--- config.mk ---
export PLATFORM = ihp-sg13g2
export DESIGN_NAME = window_addr_scheduler_flat
export DESIGN_NICKNAME = d
export VERILOG_FILES = /design/src/rtl/win_sched_pkg.sv /design/src/rtl/window_addr_scheduler_if.sv /design/src/rtl/win_tag_delay.sv /design/src/rtl/window_addr_scheduler.sv /design/src/flat_wrapper.sv
export SDC_FILE = /design/constraint.sdc
export NUM_CORES = 1
export LEC_CHECK = 0
export BUFFER_PORTS_ARGS = -buffer_cell sg13g2_buf_4
export CAP_MARGIN = 15
export CORE_UTILIZATION = 55
export CTS_BUF_LIST = sg13g2_buf_16
export CTS_CLUSTER_SIZE = 8
export DETAILED_ROUTE_END_ITERATION = 10
export PLACE_DENSITY = 0.88
export SLEW_MARGIN = 20
export SYNTH_ARGS = -nofsm -noshare
export SYNTH_HDL_FRONTEND = slang
export SYNTH_SLANG_ARGS = --single-unit
--- constraint.sdc ---
create_clock -name clk_i -period 3 [get_ports clk_i]
set_input_delay 0.6 -clock clk_i [delete_from_list [all_inputs] [get_ports clk_i]]
set_output_delay 0.6 -clock clk_i [all_outputs]
set_load 0.1 [all_outputs]
--- src/rtl/win_sched_pkg.sv ---
// Shared types and elaboration helpers for the window address scheduler.
// WIN_ADDR_SCHED_CLAMP_EN moves the scan origin to row 0.
package win_sched_pkg;

  typedef enum logic [1:0] {
    StIdle,
    StRun,
    StDone
  } sched_state_e;

  typedef struct packed {
    logic [2:0] win_idx;
    logic       win_last;
  } win_tag_t;

  function automatic int unsigned origin_row(int unsigned win_rows);
`ifdef WIN_ADDR_SCHED_CLAMP_EN
    return 0;
`else
    return win_rows - 1;
`endif
  endfunction

  function automatic int unsigned origin_base(int unsigned img_w, int unsigned win_rows);
    return origin_row(win_rows) * img_w;
  endfunction

  function automatic int unsigned frame_size(int unsigned img_w, int unsigned img_h);
    return img_w * img_h;
  endfunction

endpackage

--- src/rtl/window_addr_scheduler_if.sv ---
// Read-address / returning-tag bus between the scheduler (master) and its consumer (slave).
interface window_addr_scheduler_if #(
  parameter int unsigned ADDR_W = 20
);
  logic [ADDR_W-1:0] rd_addr;
  logic              rd_valid;
  logic              rd_ready;
  logic [2:0]        win_idx;
  logic              win_last;
  logic [ADDR_W-1:0] col_pos;
  logic [ADDR_W-1:0] row_pos;
  logic              q_valid;
  logic [2:0]        q_win_idx;
  logic              q_win_last;

  modport master (
    output rd_addr, rd_valid, win_idx, win_last, col_pos, row_pos,
    output q_valid, q_win_idx, q_win_last,
    input  rd_ready
  );

  modport slave (
    input  rd_addr, rd_valid, win_idx, win_last, col_pos, row_pos,
    input  q_valid, q_win_idx, q_win_last,
    output rd_ready
  );
endinterface

--- src/rtl/win_tag_delay.sv ---
// Fixed-latency shift register carrying accepted-beat valid and tap tags
// so they line up with RAM read data.
module win_tag_delay
  import win_sched_pkg::*;
#(
  parameter int unsigned Lat = 1
) (
  input  logic     clk_i,
  input  logic     rst_ni,
  input  logic     valid_i,
  input  win_tag_t tag_i,
  output logic     valid_o,
  output win_tag_t tag_o
);

  logic     [Lat-1:0] valid_q;
  win_tag_t [Lat-1:0] tag_q;

  always_ff @(posedge clk_i or negedge rst_ni) begin
    if (!rst_ni) begin
      valid_q <= '0;
      tag_q   <= '0;
    end else begin
      valid_q[0] <= valid_i;
      tag_q[0]   <= tag_i;
      for (int unsigned i = 1; i < Lat; i++) begin
        valid_q[i] <= valid_q[i-1];
        tag_q[i]   <= tag_q[i-1];
      end
    end
  end

  assign valid_o = valid_q[Lat-1];
  assign tag_o   = tag_q[Lat-1];

endmodule

--- src/rtl/window_addr_scheduler.sv ---
// Raster read-address sequencer emitting WIN_ROWS vertical taps per pixel.
// Define WIN_ADDR_SCHED_CLAMP_EN to scan from row 0 with the top border replicated.
module window_addr_scheduler
  import win_sched_pkg::*;
#(
  parameter int unsigned ADDR_W   = 20,
  parameter int unsigned IMG_W    = 256,
  parameter int unsigned IMG_H    = 256,
  parameter int unsigned WIN_ROWS = 4,
  parameter int unsigned RAM_LAT  = 1
) (
  input  logic                    clk_i,
  input  logic                    rst_ni,
  input  logic                    start_i,
  input  logic                    abort_i,
  window_addr_scheduler_if.master bus,
  output logic                    busy_o,
  output logic                    frame_done_o
);

  localparam logic [ADDR_W-1:0] BaseInit  = ADDR_W'(origin_base(IMG_W, WIN_ROWS));
  localparam logic [ADDR_W-1:0] RowOrigin = ADDR_W'(origin_row(WIN_ROWS));
  localparam logic [ADDR_W-1:0] RowStep   = ADDR_W'(IMG_W);
  localparam logic [ADDR_W-1:0] LastCol   = ADDR_W'(IMG_W - 1);
  localparam logic [ADDR_W-1:0] LastRow   = ADDR_W'(IMG_H - 1);
  localparam logic [2:0]        LastTap   = 3'(WIN_ROWS - 1);

  sched_state_e      state_q, state_d;
  logic [ADDR_W-1:0] base_q, base_d;
  logic [ADDR_W-1:0] addr_q, addr_d;
  logic [2:0]        tap_q, tap_d;
  logic [ADDR_W-1:0] col_q, col_d;
  logic [ADDR_W-1:0] row_q, row_d;

  logic     running;
  logic     beat;
  logic     last_tap;
  win_tag_t tag_in;
  win_tag_t q_tag;

  assign running  = (state_q == StRun);
  assign beat     = running & bus.rd_ready;
  assign last_tap = (tap_q == LastTap);

  always_comb begin
    state_d = state_q;
    base_d  = base_q;
    addr_d  = addr_q;
    tap_d   = tap_q;
    col_d   = col_q;
    row_d   = row_q;
    case (state_q)
      StIdle: begin
        if (start_i) begin
          state_d = StRun;
          base_d  = BaseInit;
          addr_d  = BaseInit;
          tap_d   = '0;
          col_d   = '0;
          row_d   = RowOrigin;
        end
      end
      StRun: begin
        if (beat) begin
          if (last_tap) begin
            if (col_q == LastCol && row_q == LastRow) begin
              state_d = StDone;
            end else begin
              // Raster is contiguous, so the next pixel base is always +1.
              base_d = base_q + 1'b1;
              addr_d = base_q + 1'b1;
              tap_d  = '0;
              if (col_q == LastCol) begin
                col_d = '0;
                row_d = row_q + 1'b1;
              end else begin
                col_d = col_q + 1'b1;
              end
            end
          end else begin
            tap_d = tap_q + 3'd1;
`ifdef WIN_ADDR_SCHED_CLAMP_EN
            addr_d = (ADDR_W'(tap_d) > row_q) ? col_q : addr_q - RowStep;
`else
            addr_d = addr_q - RowStep;
`endif
          end
        end
      end
      StDone:  state_d = StIdle;
      default: state_d = StIdle;
    endcase
    if (abort_i) begin
      state_d = StIdle;
    end
  end

  always_ff @(posedge clk_i or negedge rst_ni) begin
    if (!rst_ni) begin
      state_q <= StIdle;
      base_q  <= '0;
      addr_q  <= '0;
      tap_q   <= '0;
      col_q   <= '0;
      row_q   <= '0;
    end else begin
      state_q <= state_d;
      base_q  <= base_d;
      addr_q  <= addr_d;
      tap_q   <= tap_d;
      col_q   <= col_d;
      row_q   <= row_d;
    end
  end

  assign tag_in.win_idx  = tap_q;
  assign tag_in.win_last = last_tap;

  win_tag_delay #(
    .Lat (RAM_LAT)
  ) u_tag_delay (
    .clk_i   (clk_i),
    .rst_ni  (rst_ni),
    .valid_i (beat),
    .tag_i   (tag_in),
    .valid_o (bus.q_valid),
    .tag_o   (q_tag)
  );

  assign bus.rd_addr    = addr_q;
  assign bus.rd_valid   = running;
  assign bus.win_idx    = tap_q;
  assign bus.win_last   = last_tap;
  assign bus.col_pos    = col_q;
  assign bus.row_pos    = row_q;
  assign bus.q_win_idx  = q_tag.win_idx;
  assign bus.q_win_last = q_tag.win_last;
  assign busy_o         = running;
  assign frame_done_o   = (state_q == StDone);

endmodule

--- src/flat_wrapper.sv ---
// flat-port wrapper written by rule: the top's interface ports become plain ports
module window_addr_scheduler_flat import win_sched_pkg::*;
#(
  parameter int unsigned ADDR_W   = 20,
  parameter int unsigned IMG_W    = 256,
  parameter int unsigned IMG_H    = 256,
  parameter int unsigned WIN_ROWS = 4,
  parameter int unsigned RAM_LAT  = 1
)
  (clk_i, rst_ni, start_i, abort_i, busy_o, frame_done_o, bus_rd_addr, bus_rd_valid, bus_win_idx, bus_win_last, bus_col_pos, bus_row_pos, bus_q_valid, bus_q_win_idx, bus_q_win_last, bus_rd_ready);
  window_addr_scheduler_if #(.ADDR_W(ADDR_W)) bus_i ();
  input  logic clk_i;
  input  logic rst_ni;
  input  logic start_i;
  input  logic abort_i;
  output logic busy_o;
  output logic frame_done_o;
  output wire logic [$bits(bus_i.rd_addr)-1:0] bus_rd_addr;
  output wire logic [$bits(bus_i.rd_valid)-1:0] bus_rd_valid;
  output wire logic [$bits(bus_i.win_idx)-1:0] bus_win_idx;
  output wire logic [$bits(bus_i.win_last)-1:0] bus_win_last;
  output wire logic [$bits(bus_i.col_pos)-1:0] bus_col_pos;
  output wire logic [$bits(bus_i.row_pos)-1:0] bus_row_pos;
  output wire logic [$bits(bus_i.q_valid)-1:0] bus_q_valid;
  output wire logic [$bits(bus_i.q_win_idx)-1:0] bus_q_win_idx;
  output wire logic [$bits(bus_i.q_win_last)-1:0] bus_q_win_last;
  input wire logic [$bits(bus_i.rd_ready)-1:0] bus_rd_ready;
  assign bus_rd_addr = bus_i.rd_addr;
  assign bus_rd_valid = bus_i.rd_valid;
  assign bus_win_idx = bus_i.win_idx;
  assign bus_win_last = bus_i.win_last;
  assign bus_col_pos = bus_i.col_pos;
  assign bus_row_pos = bus_i.row_pos;
  assign bus_q_valid = bus_i.q_valid;
  assign bus_q_win_idx = bus_i.q_win_idx;
  assign bus_q_win_last = bus_i.q_win_last;
  assign bus_i.rd_ready = bus_rd_ready;
  window_addr_scheduler #(.ADDR_W(ADDR_W), .IMG_W(IMG_W), .IMG_H(IMG_H), .WIN_ROWS(WIN_ROWS), .RAM_LAT(RAM_LAT)) u_core (.clk_i(clk_i), .rst_ni(rst_ni), .start_i(start_i), .abort_i(abort_i), .bus(bus_i), .busy_o(busy_o), .frame_done_o(frame_done_o));
endmodule
==> impl_metrics.ini <==
[placed_design]
preCtsSetupSlack_ns = 0.990
dp_hpwl_microns = 14300
port_buffer_cells = 76
place.gp.congestion = 0.505
dp.cells = 672

[global_routing]
antenna_found_initial = 0
first_global_vias = 4600
grt_max_degree = 17
grt_pass1_wl_microns = 30600
grt_overflow = 0
grt_use_total_pct = 9.39

[die]
initial_core_util_pct = 56.2
number_of_well_taps = 0
dieHeight_microns = 166
die_width_microns = 166
fp.dieArea_sq_mm = 0.0275
ios = 77
core_area_sq_mm = 0.0168
core.rowCount = 34

[drt]
wirelength_metal2_microns = 9740
wl_metal4_microns = 986
metal3WireLength_microns = 7970
ant_nets = 0
drt_wl_total_microns = 18700
wire_per_inst_microns = 26.9
detailed_route_drc_error_count = 0
dr_total_vias = 4735
drt-vias-per-instance = 6.81
detail_route.iter0.violations = 435
detail_route.first_pass.iterations = 5

[cells_and_area]
final-instance-count-excl-fill = 695
antennaDiodeCount = 0
area_delta_synth_final_pct = 18.0
layout-drive-gt1-share_pct = 15.0
most_common_cell_after_layout_fill_and_taps_aside = o21ai_1
design.final.nets = 696
most-common-layout-cells = 91 x o21ai_1, 90 x dfrbpq_1, 76 x buf_4
final_core_utilization_pct = 66.3

[cts]
clock-root-buffer = buf_16
cts_made_buffers = 17
cts_hold_buf = 0
cts_repair_resize_count = 0
post-cts-setup-buffers = 0
clock_slew_at_reported_path_ffs_ns = 0.03
htreeDepth = 4
cts_tree = done
clkLatencyLatePin_ns = 0.24
number_of_buffers_on_the_longest_clock_path = 2
clock-sinks = 90

[sta]
drv_fanout = 1
timing.final.crit_share_pct = 71.6
worst_slew_pin_slew_ns = 0.616
timing.final.setup_violations = 0
slew_violations = 0
final.min_clock_period_ns = 2.15
finClkSkew_ns = 0.0427
fmax_ghz = 0.465
slew_headroom_pct = 75.4
rsz0062_at_grt = no
timing.final.ws_setup_ns = 0.851
hold_viol_final = 0
timing.setup.tns_ns = 0

[critical_path]
reg2reg_capture_point = u_core.base_q[6]
worst_r2r_startpoint = u_core.bus.row_pos[0]
worst_r2r_path_depth = 9
critical_path.endpoint_type = output pin
critical_path_required_ns = 2.40
setup.worst_path.start_class = flip-flop
path_buf_inv = 5
worst_case_register_to_register_setup_slack_ns = 1.01
critPathKind = flip-flop to output pin
cpLargestDelayFamily = buffers and inverters
slowest_stage = buf_1
worstSetupStartpoint = u_core.state_q[1]
slowest_delay_ns = 0.25
critical-path-top-cell-by-count = buf_1
cp_data_arrival_time_ns = 1.55
cp_max_fanout = 8
timing.critical_path.cells = inv_1 > nand2_1 > inv_2 > buf_1 > buf_1 > buf_4

[synthesis]
number_of_warnings_printed_during_yosys_synthesis = 1
post_synth_num_cell_types = 35
synth_fp_nets = 599
synth_cells = 594
synth.yosys.seq_area_share_pct = 46.8
synth_largest_area_cell = dfrbpq_1
synth-main-ff-cell = dfrbpq_1
mappedNetlistArea_sq_mm = 0.00943
yosysTopAreaCellShare_pct = 46.8
post_synth.cell_area_avg_sq_um = 15.9
synth_seq_cells = 90
synth_area_leaders = dfrbpq_1 47%, o21ai_1 8.8%, nor2_1 4.2%

[worst_hold_path]
hold-path-cell-count = 0
min-delay-start = u_core.bus.win_idx[2]
whs_endpoint = u_core.u_tag_delay.tag_o[3]
hold_path.class = flip-flop to flip-flop

[power_and_ir_drop]
power.density_mw_per_mm2 = 296
vdd_drop_max_mv = 9.93
power.static_leakage_nw = 439

[outcome]
status = complete, but fails checks
failing_checks = max-fanout violations

[job]
max_cap_violations = 0
## metrics by stage
stage | total power, mW | hold slack (ns) | cell area (sq um)
finish | 3.30 | 0.251 | 11100
global route | 3.39 | 0.269 | 11100
floorplan | 2.02 | 0.280 | 9430
detailed placement | 2.11 | 0.246 | 10300
global placement | 2.10 | 0.238 | 10300
CTS | 3.31 | 0.254 | 11100
## Yosys cell counts, drive strengths merged (14+ instances only)
cell type / n
nand2b: 15
nor3: 29
a21o: 15
o21ai: 91
nand2: 40
and2: 14
inv: 26
dfrbpq: 90
xnor2: 26
nor4: 14
nand3: 21
buf: 45
nor2: 55
nand4: 16
a21oi: 33
## power breakdown
group | internal [mW] | total, mW | switching [mW]
Sequential | 1.68 | 1.72 | 0.0344
Combinational | 0.0992 | 0.387 | 0.288
Clock | 0.823 | 1.19 | 0.369
## cells by family after synthesis
logic type / Yosys count / synth area share [%]
AOI/OAI and AO/OA: 144 / 14.6
xor gates and xnor gates: 33 / 5.08
buffers and inverters: 71 / 7.39
DFF: 90 / 46.8
muxes: 10 / 1.92
and+or+nand+nor: 246 / 24.2
## final cells by class
class,instances,area (sq um)
multi-input cells,433,4320
inverters,26,143
clock inverters,6,32.7
fillers,766,5660
clock buffers,17,771
flip-flops and latches,90,4410
repair buffers,123,1440
## registers in the layout, summed over array words and instances, names as in the netlist
name                        flops
u_core.state_q                  2
u_core.bus.row_pos             20
u_core.base_q                  20
u_core.bus.win_idx              3
u_core.bus.col_pos             20
u_core.u_tag_delay.tag_o        4
u_core.bus.rd_addr             20
u_core.u_tag_delay.valid_o      1
## metal layers
| metal | global-route usage, % | part of all wire (%) | vias to the layer above |
|---|---|---|---|
| Metal2 | 25.2 | 52 | 2213 |
| Metal4 | 0.329 | 5.3 | 4 |
| Metal3 | 13.5 | 43 | 199 |
| Metal1 | - | - | 2319 |
| Metal5 | 0 | 0.043 | - |
## worst max path at each step
| stage | end | slack (ns) | cells after the start |
|---|---|---|---|
| 6_report | bus_rd_valid | 0.85 | 6 |
| 5_1_grt | bus_rd_valid | 0.65 | 6 |
| 4_1_cts | bus_rd_valid | 0.87 | 6 |
| 3_5_place_dp | u_core.base_q[4] | 0.99 | 10 |
| 3_3_place_gp | u_core.bus.col_pos[4] | 1.09 | 10 |
| 2_1_floorplan | busy_o | 1.11 | 5 |
Power figures use the tool's default switching activity.
